## config.mk

```make
export PLATFORM = asap7
export DESIGN_NAME = demux1to4_buf_flat
export DESIGN_NICKNAME = d
export VERILOG_FILES = /design/src/rtl/demux1to4_buf_if.sv /design/src/rtl/demux1to4_buf.sv /design/src/flat_wrapper.sv
export SDC_FILE = /design/constraint.sdc
export NUM_CORES = 1
export LEC_CHECK = 0
export BUFFER_PORTS_ARGS = -buffer_cell BUFx2_ASAP7_75t_R
export CAP_MARGIN = 10
export CORE_MARGIN = 1.5
export CORE_UTILIZATION = 45
export CORNER = BC
export DETAILED_ROUTE_END_ITERATION = 10
export PLACE_DENSITY = 0.73
export SLEW_MARGIN = 20
export SYNTH_ARGS = -nofsm -noshare
export SYNTH_HDL_FRONTEND = slang
export SYNTH_SLANG_ARGS = --single-unit
```

## constraint.sdc

```tcl
# times in ps, capacitances in fF
create_clock -name i_clk -period 190 [get_ports i_clk]
set_input_delay 28.5 -clock i_clk [delete_from_list [all_inputs] [get_ports i_clk]]
set_output_delay 28.5 -clock i_clk [all_outputs]
set_load 3 [all_outputs]
```

## src/rtl/demux1to4_buf_if.sv

```systemverilog
// Handshake bundle for demux1to4_buf: one input stream, four buffered output channels (A..D).
// Optional DEMUX1TO4_COUNT_EN adds the per-channel drain counters o_count_A..o_count_D.
interface demux1to4_buf_if #(
    parameter int NB_DATA = 32
);
    logic [NB_DATA-1:0] i_data;
    logic [1:0]         i_sel;
    logic               i_valid;
    logic               o_ready;

    logic [NB_DATA-1:0] o_data_A, o_data_B, o_data_C, o_data_D;
    logic               o_valid_A, o_valid_B, o_valid_C, o_valid_D;
    logic               i_ready_A, i_ready_B, i_ready_C, i_ready_D;

`ifdef DEMUX1TO4_COUNT_EN
    logic [7:0]         o_count_A, o_count_B, o_count_C, o_count_D;
`endif

    // The demux itself.
    modport slave (
`ifdef DEMUX1TO4_COUNT_EN
        output o_count_A, o_count_B, o_count_C, o_count_D,
`endif
        input  i_data, i_sel, i_valid,
        output o_ready,
        output o_data_A, o_data_B, o_data_C, o_data_D,
        output o_valid_A, o_valid_B, o_valid_C, o_valid_D,
        input  i_ready_A, i_ready_B, i_ready_C, i_ready_D
    );

    // Producer plus the four consumers.
    modport master (
`ifdef DEMUX1TO4_COUNT_EN
        input  o_count_A, o_count_B, o_count_C, o_count_D,
`endif
        output i_data, i_sel, i_valid,
        input  o_ready,
        input  o_data_A, o_data_B, o_data_C, o_data_D,
        input  o_valid_A, o_valid_B, o_valid_C, o_valid_D,
        output i_ready_A, i_ready_B, i_ready_C, i_ready_D
    );
endinterface

```

## src/rtl/demux1to4_buf.sv

```systemverilog
// 1:4 demux steering each input word by i_sel into a one-entry per-channel output register.
// Latency: 1 cycle accept-to-output; backpressure: o_ready follows only the addressed channel.
// Optional DEMUX1TO4_COUNT_EN: 8-bit wrapping drain counters per channel.
module demux1to4_buf #(
    parameter int NB_DATA = 32
) (
    input  logic              i_clk,
    input  logic              i_rst_n,
    demux1to4_buf_if.slave    bus
);

    typedef enum logic {
        ST_EMPTY = 1'b0,
        ST_FULL  = 1'b1
    } ch_state_t;

    ch_state_t          r_state [4];
    logic [NB_DATA-1:0] r_buf   [4];

    logic [3:0] w_out_rdy;
    logic [3:0] w_full;
    logic [3:0] w_drain;
    logic [3:0] w_load;
    logic       w_in_rdy;
    logic       w_accept;

    assign w_out_rdy = {bus.i_ready_D, bus.i_ready_C, bus.i_ready_B, bus.i_ready_A};

    // A full channel still takes a word in the same cycle it drains.
    assign w_in_rdy  = !w_full[bus.i_sel] || w_out_rdy[bus.i_sel];
    assign w_accept  = bus.i_valid && w_in_rdy;
    assign w_drain   = w_full & w_out_rdy;

    assign bus.o_ready = w_in_rdy;

    genvar g;
    generate
        for (g = 0; g < 4; g++) begin : g_ch
            assign w_full[g] = (r_state[g] == ST_FULL);
            assign w_load[g] = w_accept && (bus.i_sel == 2'(g));

            always_ff @(posedge i_clk) begin
                if (!i_rst_n) begin
                    r_state[g] <= ST_EMPTY;
                    r_buf[g]   <= '0;
                end else if (w_load[g]) begin
                    r_state[g] <= ST_FULL;
                    r_buf[g]   <= bus.i_data;
                end else if (w_drain[g]) begin
                    r_state[g] <= ST_EMPTY;
                end
            end
        end
    endgenerate

    assign bus.o_valid_A = w_full[0];
    assign bus.o_valid_B = w_full[1];
    assign bus.o_valid_C = w_full[2];
    assign bus.o_valid_D = w_full[3];
    assign bus.o_data_A  = r_buf[0];
    assign bus.o_data_B  = r_buf[1];
    assign bus.o_data_C  = r_buf[2];
    assign bus.o_data_D  = r_buf[3];

`ifdef DEMUX1TO4_COUNT_EN
    logic [7:0] r_count [4];

    generate
        for (g = 0; g < 4; g++) begin : g_cnt
            always_ff @(posedge i_clk) begin
                if (!i_rst_n) begin
                    r_count[g] <= '0;
                end else if (w_drain[g]) begin
                    r_count[g] <= r_count[g] + 8'd1;
                end
            end
        end
    endgenerate

    assign bus.o_count_A = r_count[0];
    assign bus.o_count_B = r_count[1];
    assign bus.o_count_C = r_count[2];
    assign bus.o_count_D = r_count[3];
`endif

endmodule

```

## src/flat_wrapper.sv

```systemverilog
// flat-port wrapper written by rule: the top's interface ports become plain ports
module demux1to4_buf_flat 
#(
    parameter int NB_DATA = 32
)
  (i_clk, i_rst_n, bus_i_data, bus_i_sel, bus_i_valid, bus_o_ready, bus_o_data_A, bus_o_data_B, bus_o_data_C, bus_o_data_D, bus_o_valid_A, bus_o_valid_B, bus_o_valid_C, bus_o_valid_D, bus_i_ready_A, bus_i_ready_B, bus_i_ready_C, bus_i_ready_D);
  demux1to4_buf_if #(.NB_DATA(NB_DATA)) bus_i ();
  input  logic i_clk;
  input  logic i_rst_n;
  input wire logic [$bits(bus_i.i_data)-1:0] bus_i_data;
  input wire logic [$bits(bus_i.i_sel)-1:0] bus_i_sel;
  input wire logic [$bits(bus_i.i_valid)-1:0] bus_i_valid;
  output wire logic [$bits(bus_i.o_ready)-1:0] bus_o_ready;
  output wire logic [$bits(bus_i.o_data_A)-1:0] bus_o_data_A;
  output wire logic [$bits(bus_i.o_data_B)-1:0] bus_o_data_B;
  output wire logic [$bits(bus_i.o_data_C)-1:0] bus_o_data_C;
  output wire logic [$bits(bus_i.o_data_D)-1:0] bus_o_data_D;
  output wire logic [$bits(bus_i.o_valid_A)-1:0] bus_o_valid_A;
  output wire logic [$bits(bus_i.o_valid_B)-1:0] bus_o_valid_B;
  output wire logic [$bits(bus_i.o_valid_C)-1:0] bus_o_valid_C;
  output wire logic [$bits(bus_i.o_valid_D)-1:0] bus_o_valid_D;
  input wire logic [$bits(bus_i.i_ready_A)-1:0] bus_i_ready_A;
  input wire logic [$bits(bus_i.i_ready_B)-1:0] bus_i_ready_B;
  input wire logic [$bits(bus_i.i_ready_C)-1:0] bus_i_ready_C;
  input wire logic [$bits(bus_i.i_ready_D)-1:0] bus_i_ready_D;
  assign bus_i.i_data = bus_i_data;
  assign bus_i.i_sel = bus_i_sel;
  assign bus_i.i_valid = bus_i_valid;
  assign bus_o_ready = bus_i.o_ready;
  assign bus_o_data_A = bus_i.o_data_A;
  assign bus_o_data_B = bus_i.o_data_B;
  assign bus_o_data_C = bus_i.o_data_C;
  assign bus_o_data_D = bus_i.o_data_D;
  assign bus_o_valid_A = bus_i.o_valid_A;
  assign bus_o_valid_B = bus_i.o_valid_B;
  assign bus_o_valid_C = bus_i.o_valid_C;
  assign bus_o_valid_D = bus_i.o_valid_D;
  assign bus_i.i_ready_A = bus_i_ready_A;
  assign bus_i.i_ready_B = bus_i_ready_B;
  assign bus_i.i_ready_C = bus_i_ready_C;
  assign bus_i.i_ready_D = bus_i_ready_D;
  demux1to4_buf #(.NB_DATA(NB_DATA)) u_core (.i_clk(i_clk), .i_rst_n(i_rst_n), .bus(bus_i));
endmodule
```

Word level (Yosys, flattened, before mapping)
Memories as Yosys holds them, arrays and structs flattened.
Cells that the tools add are included.
{"block": "classes", "n_lt_le_gt_ge": 1, "n_eq_ne": 3, "muxes": 45, "bitwise_logic": 13, "n_reduce_logical": 8}
{"operator": "$mux 32", "n": 4}
{"operator": "$mux 1", "n": 39}
{"operator": "$or 1x1->1", "n": 12}
{"operator": "$logic_and 1x1->1", "n": 5}
{"operator": "$and 4x4->4", "n": 1}
{"operator": "$bmux 1 s2", "n": 2}
{"operator": "$eq 2x2->1 const B", "n": 2}
{"operator": "$lt 2x3->1 const B", "n": 1}
{"operator": "$eq 2x1->1 const B", "n": 1}
{"operator": "$logic_not 2->1", "n": 1}
{"operator": "$logic_not 1->1", "n": 1}
{"operator": "$logic_or 1x1->1", "n": 1}
{"block": "totals", "register_bits": 0, "mem_bits_rw": 132, "output_inout_bits": 133, "memories": 2}
{"name": "u_core.r_buf", "words": 4, "width": 32, "read_ports": 4, "rd_ports_with_merged_regs": 0, "write_ports": 4, "line": "demux1to4_buf.sv:18", "rtl": "logic [NB_DATA-1:0] r_buf [4];"}
{"name": "u_core.r_state", "words": 4, "width": 1, "read_ports": 4, "rd_ports_with_merged_regs": 0, "write_ports": 4, "line": "demux1to4_buf.sv:17", "rtl": "ch_state_t r_state [4];"}

Longest topological paths before layout
Gate-level depths: netlist (run 1).
{"block": "logic_depth", "word_depth": 11, "depth_mapped": 4, "ltp_nobuf": 3}

Least setup slack after synthesis (run 1)
No wires, ideal clock.
{"block": "synth_timing", "kind": "reg-to-reg", "from": "mem u_core.r_state[0][0] (netlist name)", "to": "mem u_core.r_buf[0][10]", "setup_time_ps": 9.2, "arrival_ps": 135.4, "slack_ps": 45.4, "path_stages_with_launch": 5, "path_buffers": 1, "synth_period_minus_slack_ps": 144.6, "path_cell_list": "DFFHQNx1 > NOR2x1 > OR4x2 > BUFx6f > AO32x1"}
{"element": "start: declaration", "line": "demux1to4_buf.sv:17"}
{"element": "end: declaration", "line": "demux1to4_buf.sv:18"}

==> results of run 1 <==
-- worst max-delay path: cells and delay by family (launching register included) --
family,cells,cell delay [ps]
flip-flops,1,38
AO/OA/AOI/OAI,2,42
AND/OR/NAND/NOR,1,24
buffers and inverters,1,16
-- power breakdown --
group          leakage, nW  internal (mW)  total [mW]  switching, mW
registers             21.7           1.10        1.11         0.0110
clock network         6.08          0.924        1.34          0.420
logic                 28.6          0.104       0.241          0.137
-- final timing paths --
path                        start                   end  slack, ps  depth (start not counted)
max          u_core.r_state[0][1]           bus_o_ready        -21                          4
min                 bus_i_ready_D  u_core.r_state[1][1]          3                          4
max reg2reg  u_core.r_state[0][1]    u_core.r_buf[1][9]          5                          5
min reg2reg   u_core.r_buf[0][17]   u_core.r_buf[0][17]         46                          2
-- layer usage --
metal / vias to the layer above / part of all wire, % / GRT usage, %
M1: 2083 / - / -
M2: 2850 / 33 / 18.77
M3: 498 / 46 / 18.03
M4: 117 / 16 / 5.599
M5: 0 / 5.3 / 3.685
M6: 0 / 0 / 0
M7: - / 0 / 0
-- synth_stat cells, drive strengths merged --
cell type,n
OA21,1
AO32,128
INV,135
DFFHQN,132
OR2,4
OR3,2
OA211,1
BUF,38
NOR2,4
AND2,1
OR4,4
AO21,5
AND4,4
-- cells by family (layout without fill, tap and decap cells) --
group	after synthesis	in the layout	share of synthesized area, %
buf+inv	173	414	15.75
flops	132	132	57.84
simple gates	19	19	2.980
compound gates	135	135	23.42
-- area by class of cell --
class	instances	area [um^2]
Multi-Input combinational cell	154	17.57
Sequential cell	132	38.49
Timing Repair Buffer	249	18.28
Clock inverter	2	0.1458
Inverter	135	5.963
Fill cell	733	54.49
Tap cell	88	2.566
Clock buffer	28	6.197
-- what timing repair did --
action	4_1_cts	5_1_grt
endpoints found under the setup margin	1	1
hold buffers	68	0
pin swaps	0	0
resized for setup	1	0
setup buffers	1	1
hold endpoints to repair	132	0
-- registers in the layout (all words and copies together) (netlist names) --
register,cells
u_core.r_buf,128
u_core.r_state,4
-- per-stage QoR --
stage / instance area [um^2] / power [mW] / setup slack (ps)
3_3_place_gp: 77.73 / 1.351 / 18.87
2_1_floorplan: 66.54 / 1.283 / 45.37
4_1_cts: 89.13 / 2.708 / -19.88
6_report: 89.22 / 2.700 / -20.79
5_1_grt: 89.22 / 2.752 / -24.79
3_5_place_dp: 77.73 / 1.353 / 16.83
==> summary by stage, run 1 <==
Drt
Detailed routing placed a total of 280 um of wire on M4. After detailed routing, the number of remaining DRC violations is 0. Once detail routing completed, the nets flagged for antenna violations numbered 0. After detailed routing, the number of vias per cell comes to 7.041.

Summed over all nets, wire length on M3 after detailed routing comes to 820 um. The detailed router placed approximately 5,500 vias in this run. The detailed router finished its first iteration with 203 violations. For this block, the routed nets add up to 1.788 mm of wire. The routed length per placed instance is between 2 and 2.5 um. For this run, the detailed router's first-pass iteration total came to 4.

The detailed router put a total of 591 um of wire on M2.

GRT
The wire length of the first global-routing pass is 2.692 mm. The via count of the first global-routing pass was 5,127. For this run, the total global-route usage over all layers was measured as 9.383%. Entering global routing, the biggest net connects 85 pins. The aggregate global routing overflow is 0.

STA
The transition time of the tightest slew-check pin is 158.2 ps. Counting I/O delays and the setup requirement, the final critical path takes about 210 ps. The final sum of negative setup slack is -20.79 ps.

The tightest hold path in the finished design has a slack of 2.858 ps. The worst clock skew is ~3.2 ps. The total count of hold-check failures in the final report is 0. Setup repair after global routing could not meet its margin everywhere. Measured against its own limit, the worst slew margin works out to 50.56%. In the finished design, the share of the clock period the worst path needs comes to 110.9%. The timing-limited maximum frequency is ~4.7 GHz. Setup violations remaining at the end of the flow were counted as 1. The max-slew violation total from the final report came to 0. The final setup slack of the worst path is -20.79 ps.

Layout
The library cell used most frequently in the layout, excluding fill and tap cells, is BUFx2_ASAP7_75t_R. Leaving out fill and tap cells, the most frequent cells in the layout are BUFx2_ASAP7_75t_R (240), INVx1_ASAP7_75t_R (133), DFFHQNx1_ASAP7_75t_R (132), AO32x1_ASAP7_75t_R (128), BUFx10_ASAP7_75t_R (16). The number of diodes added for antenna fixing is 0. The share of post-route cells with drive strength above 1 is 42.57%. Once layout is complete, the cells apart from fillers number 788. After the last flow step, the layout net total stands at 730.

At the end of the flow the core is filled with cells to 62.08%. Relative to the synthesized area, the layout overhead comes to 34.07%.

Placement
The count of buffers inserted at the top-level ports is 173. Including well taps, the total number of placed cells is slightly below 700. The final HPWL from detailed placement is 1.226 mm. The global placement routability congestion is 0.5659.

Power and ir drop
Across the VDD grid, the largest voltage drop is about 11 mV. The power density of the placed cells is 30,260 mW/mm^2. The leakage power summed over all cells is 56.38 nW.

Synth
Yosys attributes the largest share of cell area to DFFHQNx1_ASAP7_75t_R (58%), AO32x1_ASAP7_75t_R (22%), INVx1_ASAP7_75t_R (8.7%). The number of warnings reported in the yosys synthesis log is 1. The area share of the largest cell type after synthesis is 57.84%. Of all cell types, the one taking the most synthesized area is DFFHQNx1_ASAP7_75t_R.

The share of the Yosys chip area taken by registers is approximately 58%. The mean cell area of the mapped netlist is around 0.14 um^2. The synthesized instance count is around 460. The synthesized net count is 500.

After synthesis the netlist holds a flip-flop and latch count of 132. The distinct cell type count after synthesis is 16. In this run the cell area of the synthesized design comes to 66.54 um^2.

CTS
The number of buffers created by CTS is 17. The number of levels the H-tree was split into is 4. Clock-pin slew was measured on the worst setup and hold paths at 11 ps.

The clock net in this run drives a total of 132 sinks. TritonCTS built the clock tree. The clock insertion delay at the later pin of the skew report is between 60 and 70 ps.

The clock root buffer is BUFx4_ASAP7_75t_R. No sink is reached through more buffers than the 2 on the longest clock path.

Status
The flow ran to the end, but the final reports show violations. The final reports fail on setup timing.

Worst setup path
The slowest stage of the critical path belongs to the cell DFFHQNx1_ASAP7_75t_R. The arrival time of data at the critical path endpoint is about 180 ps. Traced cell by cell, the critical path runs through OR3x2 > OA211x2 > AO21x1 > BUFx3. STA classifies the critical path endpoint as a primary output. The worst setup path is launched from a register. The largest fanout of any net on the critical path is 2. For this run, the slowest stage of the critical path takes about 38 ps.

The required arrival time at the worst endpoint is 162 ps. The worst setup path category is register to primary output.

Floorplan
between 150 and 200 I/O pins were placed. Row generation in the floorplan step produced 44 rows. The initial cell density of the core is 46.31%.

The core footprint is 143.7 um^2. The floorplan step set the die height to 15.16 um. The die extent in x is 15.16 um. The die covers around 230 um^2.

Min path
The class of the tightest hold or removal check is input port to register.

Flow run
Max-cap violations in this run came to 0.
(Power assumes the default switching activity.)
==> inputs of run 2 (changes only) <==
--- a/config.mk
+++ b/config.mk
@@ -7,6 +7,7 @@
 export LEC_CHECK = 0
 export BUFFER_PORTS_ARGS = -buffer_cell BUFx2_ASAP7_75t_R
 export CAP_MARGIN = 10
+export CORE_ASPECT_RATIO = 0.6
 export CORE_MARGIN = 1.5
 export CORE_UTILIZATION = 45
 export CORNER = BC
==> constraint.sdc (replaced) <==
# times in ps, capacitances in fF
create_clock -name i_clk -period 260 [get_ports i_clk]
set_input_delay 39 -clock i_clk [delete_from_list [all_inputs] [get_ports i_clk]]
set_output_delay 39 -clock i_clk [all_outputs]
set_load 3 [all_outputs]
==> run 2 against run 1 <==
The run now ends clean. Via count down 1.8%. First-iteration DRC count up 20%. Critical path depth unchanged. Die area up 1.0%. Utilization down 3.1 points. Largest power group unchanged. Critical endpoint unchanged. Non-clock buffer count down 41. Cell count down 7.5%. Count of clock-buffer cells in the layout down 4. Wire length down 0.56%. Largest cell class unchanged. Clock skew down 0.25 ps. Setup slack better by 50 ps. Sequential power down 27%.
==> summary by stage, run 2 (synthesized netlist as in run 1, its figures left out) <==
CTS
The clock insertion delay at the later pin of the skew report is 61 ps (about the same). The maximum clock path buffer count is 2 (unchanged). The number of levels the H-tree was split into was 4 (unchanged). TritonCTS built the clock tree. The number of clock sinks is 132 (unchanged).

The number of cells upsized or downsized after cts is 0 (-1). The clock-pin slew on the worst setup and hold paths is 11 ps (about the same). The post-CTS setup buffer count is 0 (-1). The number of buffers created by CTS is 17 (unchanged). The number of hold buffers added after CTS was 33 (-51%). In this run the clock root is driven by a BUFx4_ASAP7_75t_R.

Drt
The detail-routed via count per cell is 7.472 (+6.1%). The detailed router's first-iteration violation count is 243 (+20%). The antenna violation net count after detailed routing is 0 (unchanged). The number of iterations in the first detailed-routing pass is 4 (unchanged).

The total number of vias is 5,447 (-1.8%). The total wire length is 1.778 mm (-0.56%). The final routed DRC violation total was 0 (unchanged).

The routed length per placed instance was 2.439 um (+7.5%).

Layout
The number of diodes added for antenna fixing was 0 (unchanged). The share of post-route cells with drive strength above 1 is 39.18% (-3.4 points). The total number of nets in the final design is 689 (-5.6%). The flip-flop count of the largest register after layout was 128 (unchanged).

Compared with the post-synthesis result, the final layout area differs by 27.39%. The register with the most flip-flops is u_core.r_buf. Leaving out fill and tap cells, the most frequent cells in the layout are BUFx2_ASAP7_75t_R (208), INVx1_ASAP7_75t_R (133), DFFHQNx1_ASAP7_75t_R (132), AO32x1_ASAP7_75t_R (128), BUFx10_ASAP7_75t_R (16).

The filler cell count in the final layout is 709 (-3.3%). The largest registers in the layout are u_core.r_buf x128, u_core.r_state x4. The commonest non-fill, non-tap cell in the layout is BUFx2_ASAP7_75t_R.

Placement
The final HPWL from detailed placement was 1.226 mm (about the same). The global placement routability congestion is 0.5563 (-1.7%). The post-placement worst setup slack is 76.49 ps (+59.66 ps). The count of buffers inserted at the top-level ports is 173 (unchanged).

Worst setup path
The worst setup path category is register to primary output. The largest fanout of any net on the critical path came to 4 (+2). The nature of the critical path startpoint is a register. STA classifies the critical path endpoint as a primary output. The arrival time of data at the critical path endpoint is 192 ps (+9 ps). The required arrival time at the worst endpoint is 221 ps (+59 ps).

STA
The total count of hold-check failures in the final report is 0 (unchanged). The timing-limited maximum frequency is 4.335 GHz. The max-slew violation total from the final report is 0 (unchanged). The ratio of final minimum period to clock period is between 80% and 90%. Setup repair after global routing left no endpoint under its margin. The number of endpoints failing setup at the final stage is 0 (-1). The final sum of negative setup slack is 0 ps (+20.79 ps). The worst clock skew is 2.959 ps (-0.2479 ps). The final setup slack of the worst path came to 29.31 ps (+50.10 ps). The remaining max-slew budget at the tightest pin came to 60.18% (+9.6 points). The final period demand of the worst path is 230.7 ps.

The worst hold slack after final layout came to 1.450 ps (-1.408 ps). The transition time of the tightest slew-check pin is 127.4 ps (-30.78 ps).

Min path
The class of the tightest hold or removal check is input port to register.

Power and ir drop
The part of the power in the clock network is 46.9% (-2.9 points). The sequential share of power is 44.2% (+2.9 points). The leakage power summed over all cells is 53.26 nW (-5.5%). The combinational cell fraction of total power is 8.9% (about the same). The maximum vdd drop was 6.487 mV (-40%). The power density of the placed cells is 21,720 mW/mm^2 (-28%). The reported net switching power is 0.4358 mW (-23%). The switching power as a share of total power was 23.67% (+2.6 points).

The internal portion of total power is 1.405 mW (-34%).

GRT
The pin count of the biggest net entering global routing was 133 (+56%). The wire length of the first global-routing pass is 2.643 mm (-1.8%). The routing usage on M3 is 15.31% (-2.7 points). The via count of the first global-routing pass is 4,838 (-5.6%). The most heavily used metal layer in global routing is M2.

The global routing usage on M2 is 21.38% (+2.6 points). The total global routing track utilization came to 9.132% (-0.25 points). The M4 routing resource usage after global routing is 5.642% (+0.042 points).

The aggregate global routing overflow came to 0 (unchanged).

Floorplan
The number of top-level pins was 174 (unchanged). The floorplan die height is 12.42 um (-18%). The die outline area was 232.2 um^2 (+1.0%). The count of standard-cell rows was 34 (-23%). The die extent in x is 18.70 um (+23%). The initial cell density of the core is 46.29% (about the same). The core footprint is 143.8 um^2 (about the same).

Status
The run finished with clean final reports.

Flow run
The number of max-cap violations is 0 (unchanged).
==> run 2: layout make-up <==
| class | count | area [um^2] | area share, % |
|---|---|---|---|
| clock buffer | 24 | 4.811 | 5.676 |
| inverter | 135 | 5.963 | 7.035 |
| timing repair buffer | 208 | 15.24 | 17.97 |
| sequential | 132 | 38.49 | 45.41 |
| multi-input combinational | 154 | 17.57 | 20.73 |
| clock inverter | 8 | 0.7144 | 0.8428 |
| tap | 68 | 1.983 | 2.339 |
==> run 2: per-layer routing <==
layer / up-vias / routed length [um] / share of wire (%)
M2: 2874 / 671 / 38
M3: 467 / 712 / 40
M7: - / 0 / 0
M1: 2003 / - / -
M5: 0 / 87 / 4.9
M6: 0 / 0 / 0
M4: 103 / 305 / 17
==> run 2: power by group through the flow <==
stage | sequential [mW] | clock (mW) | combinational (mW)
global placement | 0.837 | 0 | 0.150
finish | 0.814 | 0.864 | 0.163
global route | 0.814 | 0.895 | 0.171
detailed placement | 0.837 | 0 | 0.152
floorplan | 0.836 | 0 | 0.101
CTS | 0.814 | 0.868 | 0.163
==> run 2: metrics by stage <==
step	area, um^2	instances	utilization [%]	power [mW]
finish	84.77	729	58.97	1.841
global placement	76.76	663	53.40	0.9867
CTS	84.70	728	58.91	1.845
global route	84.77	729	58.97	1.880
detailed placement	76.76	663	53.40	0.9886
floorplan	66.54	459	-	0.9374
==> run 2: worst paths after layout <==
| kind | startpoint | endpoint | slack [ps] | cells after the start |
|---|---|---|---|---|
| min | bus_i_ready_D | u_core.r_state[1][1] | 1 | 3 |
| max reg2reg | u_core.r_state[0][0] | u_core.r_buf[0][27] | 83 | 3 |
| max | u_core.r_state[0][1] | bus_o_ready | 29 | 4 |
| min reg2reg | u_core.r_buf[0][21] | u_core.r_buf[0][21] | 46 | 2 |
==> run 2: worst max-delay path, stage by stage (launching register included) <==
cell and delay (ps):
DFFHQNx1_ASAP7_75t_R 44, OR3x2_ASAP7_75t_R 27, OA211x2_ASAP7_75t_R 25, AO21x1_ASAP7_75t_R 17, BUFx2_ASAP7_75t_R 17
==> inputs of run 3 (changes only) <==
--- a/config.mk
+++ b/config.mk
@@ -9,10 +9,10 @@
 export CAP_MARGIN = 10
 export CORE_ASPECT_RATIO = 0.6
 export CORE_MARGIN = 1.5
-export CORE_UTILIZATION = 45
+export CORE_UTILIZATION = 40
 export CORNER = BC
 export DETAILED_ROUTE_END_ITERATION = 10
-export PLACE_DENSITY = 0.73
+export PLACE_DENSITY = 0.66
 export SLEW_MARGIN = 20
 export SYNTH_ARGS = -nofsm -noshare
 export SYNTH_HDL_FRONTEND = slang
==> run 3 against run 2 <==
Hold slack improved by 0.78 ps. Sequential share of layout area fell by 0.40 points. Clock skew fell by 0.22 ps. Wire length rose by 3.3%. Clock power rose by 12%. Fmax fell by 0.90%. Count of clock-buffer cells in the layout rose by 1. Critical endpoint unchanged.
==> summary by stage, run 3 (synthesized netlist as in run 1, its figures left out) <==
Layout
The library cell used most frequently in the layout, excluding fill and tap cells, is BUFx2_ASAP7_75t_R. The number of standard cells in the final layout excluding fillers was 731 (+0.27%). The total number of nets in the final design came to 688 (-0.15%). The share of post-route cells with drive strength above 1 is 39.00% (-0.18 points). The area added between synthesis and finish is 28.53%.

In the final layout, the registers with the most flip-flops are u_core.r_buf x128, u_core.r_state x4. In the layout the commonest cells are BUFx2_ASAP7_75t_R (206), INVx1_ASAP7_75t_R (133), DFFHQNx1_ASAP7_75t_R (132), AO32x1_ASAP7_75t_R (128), BUFx10_ASAP7_75t_R (16). The post-layout utilization of the core is 52.90% (-6.1 points). The flip-flop count of the largest register after layout was 128 (unchanged). The filler cell count in the final layout is 816 (+15%). The register with the most flip-flops is u_core.r_buf. The number of diodes added for antenna fixing is 0 (unchanged).

Power and ir drop
The internal portion of total power is 1.507 mW (+7.2%). The power density of the placed cells is 22,710 mW/mm^2 (+4.5%). The combinational cell fraction of total power is 8.4% (-0.5 points). The reported net switching power is 0.4355 mW (about the same). The part of the power in the clock network is 49.7% (+2.8 points). The leakage power summed over all cells is 54.04 nW (+1.5%). The overall power consumption is 1.942 mW (+5.5%). The switching power as a share of total power was 22.43% (-1.2 points). The sequential share of power is 41.9% (-2.3 points). The maximum vdd drop is 8.003 mV (+23%).

Drt
The total wire length came to 1.836 mm (+3.3%). The antenna violation net count after detailed routing is 0 (unchanged). The sum of M3 wire segment lengths after detailed routing is 727 um (+2.1%). The final routed DRC violation total is 0 (unchanged). The detail-routed via count per cell is 7.565 (+1.2%). The detailed router's first-iteration violation count came to 230 (-5.3%). The routed wire length on M4 came to 302 um (-0.98%). The number of iterations in the first detailed-routing pass is 4 (unchanged). The total number of vias is 5,530 (+1.5%). The M2 layer wirelength in the final routing was 724 um (+7.9%). The routed length per placed instance was 2.512 um (+3.0%).

STA
The max-slew violation total from the final report is 0 (unchanged). The final period demand of the worst path came to 232.8 ps (+2.089 ps). The transition time of the tightest slew-check pin was 178.8 ps (+51.34 ps). The total count of hold-check failures in the final report is 0 (unchanged).

The number of endpoints failing setup at the final stage was 0 (unchanged). The timing-limited maximum frequency is 4.296 GHz (-0.90%). The remaining max-slew budget at the tightest pin was 44.13% (-16 points).

The ratio of final minimum period to clock period is 89.53% (+0.80 points). Setup repair after global routing left no endpoint under its margin. The worst clock skew came to 2.735 ps (-0.2248 ps).

The final sum of negative setup slack is 0 ps (unchanged). The worst hold slack after final layout is 2.230 ps (+0.7806 ps).

Flow run
The number of max-cap violations is 0 (unchanged).

GRT
The total global routing track utilization is 8.547% (-0.59 points). The aggregate global routing overflow came to 0 (unchanged). The wire length of the first global-routing pass is 2.721 mm (+3.0%). The via count of the first global-routing pass is 4,869 (+0.64%). The pin count of the biggest net entering global routing is 133 (unchanged).

Worst setup path
The required arrival time at the worst endpoint is 221 ps (about the same). The largest fanout of any net on the critical path is 4 (unchanged). The capture instance of the worst register-to-register path is u_core.r_buf[0][31]. The number of cell instances on the worst register-to-register path is 3 (unchanged). The setup slack on the worst flop-to-flop path is 81 ps (-2 ps).

In this run the critical register-to-register path is launched from u_core.r_state[0][0]. The capturing element type of the critical path is a primary output. The worst setup path category is register to primary output. The arrival time of data at the critical path endpoint is 194 ps (+2 ps).

The worst setup path startpoint is u_core.r_state[0][1]. The nature of the critical path startpoint is a register.

Placement
The final HPWL from detailed placement is 1.284 mm (+4.7%). The count of buffers inserted at the top-level ports came to 173 (unchanged). The placed cell count is 667 (+0.60%).

The global placement routability congestion is 0.5429 (-2.4%).

CTS
Clock tree synthesis selected as its root buffer the cell BUFx4_ASAP7_75t_R. The post-CTS setup buffer count is 0 (unchanged). The number of levels the H-tree was split into is 4 (unchanged).

The clock insertion delay at the later pin of the skew report is 60 ps (about the same). The maximum clock path buffer count is 2 (unchanged). The clock-pin slew on the worst setup and hold paths came to 11 ps (about the same). The number of cells upsized or downsized after cts is 0 (unchanged). The number of hold buffers added after CTS was 33 (unchanged). The number of clock sinks is 132 (unchanged). TritonCTS built the clock tree. The number of buffers created by CTS was 17 (unchanged).

Floorplan
The initial cell density of the core was 41.16% (-5.1 points). The count of standard-cell rows is 36 (+5.9%). The die outline area is 255.3 um^2 (+9.9%). The floorplan die height was 12.99 um (+4.6%). The core footprint came to 161.7 um^2 (+12%).

The number of top-level pins is 174 (unchanged). The die extent in x is 19.65 um (+5.1%).

Min path
The startpoint of the worst hold path is bus_i_ready_C. The cell count of the worst hold path came to 3 (unchanged). The tightest min-delay check is of the input port to register type.

The end of the worst hold path is u_core.r_state[1][0].

Status
The run finished with clean final reports.
run 3: worst max-delay path: stages, from the launching register on:
cell and delay, ps:
DFFHQNx1_ASAP7_75t_R 45, OR3x2_ASAP7_75t_R 27, OA211x2_ASAP7_75t_R 25, AO21x1_ASAP7_75t_R 18, BUFx2_ASAP7_75t_R 18
run 3: power groups by stage:
stage / sequential, mW / combinational (mW) / clock [mW]
finish: 0.814 / 0.163 / 0.965
global route: 0.814 / 0.171 / 0.995
CTS: 0.814 / 0.164 / 0.971
detailed placement: 0.837 / 0.153 / 0
global placement: 0.837 / 0.151 / 0
floorplan: 0.836 / 0.101 / 0
run 3: per-layer routing:
layer / part of all wire, % / vias to the layer above / global-route usage, %
M7: 0 / - / 0
M3: 40 / 545 / 14.11
M4: 16 / 98 / 4.543
M2: 39 / 2887 / 20.99
M6: 0 / 0 / 0
M1: - / 2000 / -
M5: 4.4 / 0 / 2.647
run 3: cell type report:
| cell class | count | area, um^2 | area share [%] |
|---|---|---|---|
| Timing Repair Buffer | 207 | 15.16 | 17.73 |
| Tap cell | 72 | 2.100 | 2.455 |
| Clock buffer | 25 | 5.701 | 6.666 |
| Inverter | 135 | 5.963 | 6.972 |
| Sequential cell | 132 | 38.49 | 45.01 |
| Multi-Input combinational cell | 154 | 17.57 | 20.54 |
| Clock inverter | 6 | 0.5395 | 0.6308 |
run 3: metrics by stage:
stage               setup WS [ps]  cell area [um^2]
global route                18.63             85.53
detailed placement          75.69             76.88
finish                      27.22             85.53
floorplan                   107.4             66.54
global placement            76.75             76.88
CTS                         25.53             85.53
run 3: how the worst max path moves through the flow:
stage | to | slack [ps] | cells past startpoint
after CTS | bus_o_ready | 26 | 4
after global placement | bus_o_ready | 77 | 5
after detailed placement | bus_o_ready | 76 | 5
after floorplan | bus_o_ready | 107 | 3
final | bus_o_ready | 27 | 4
after global routing | bus_o_ready | 19 | 4
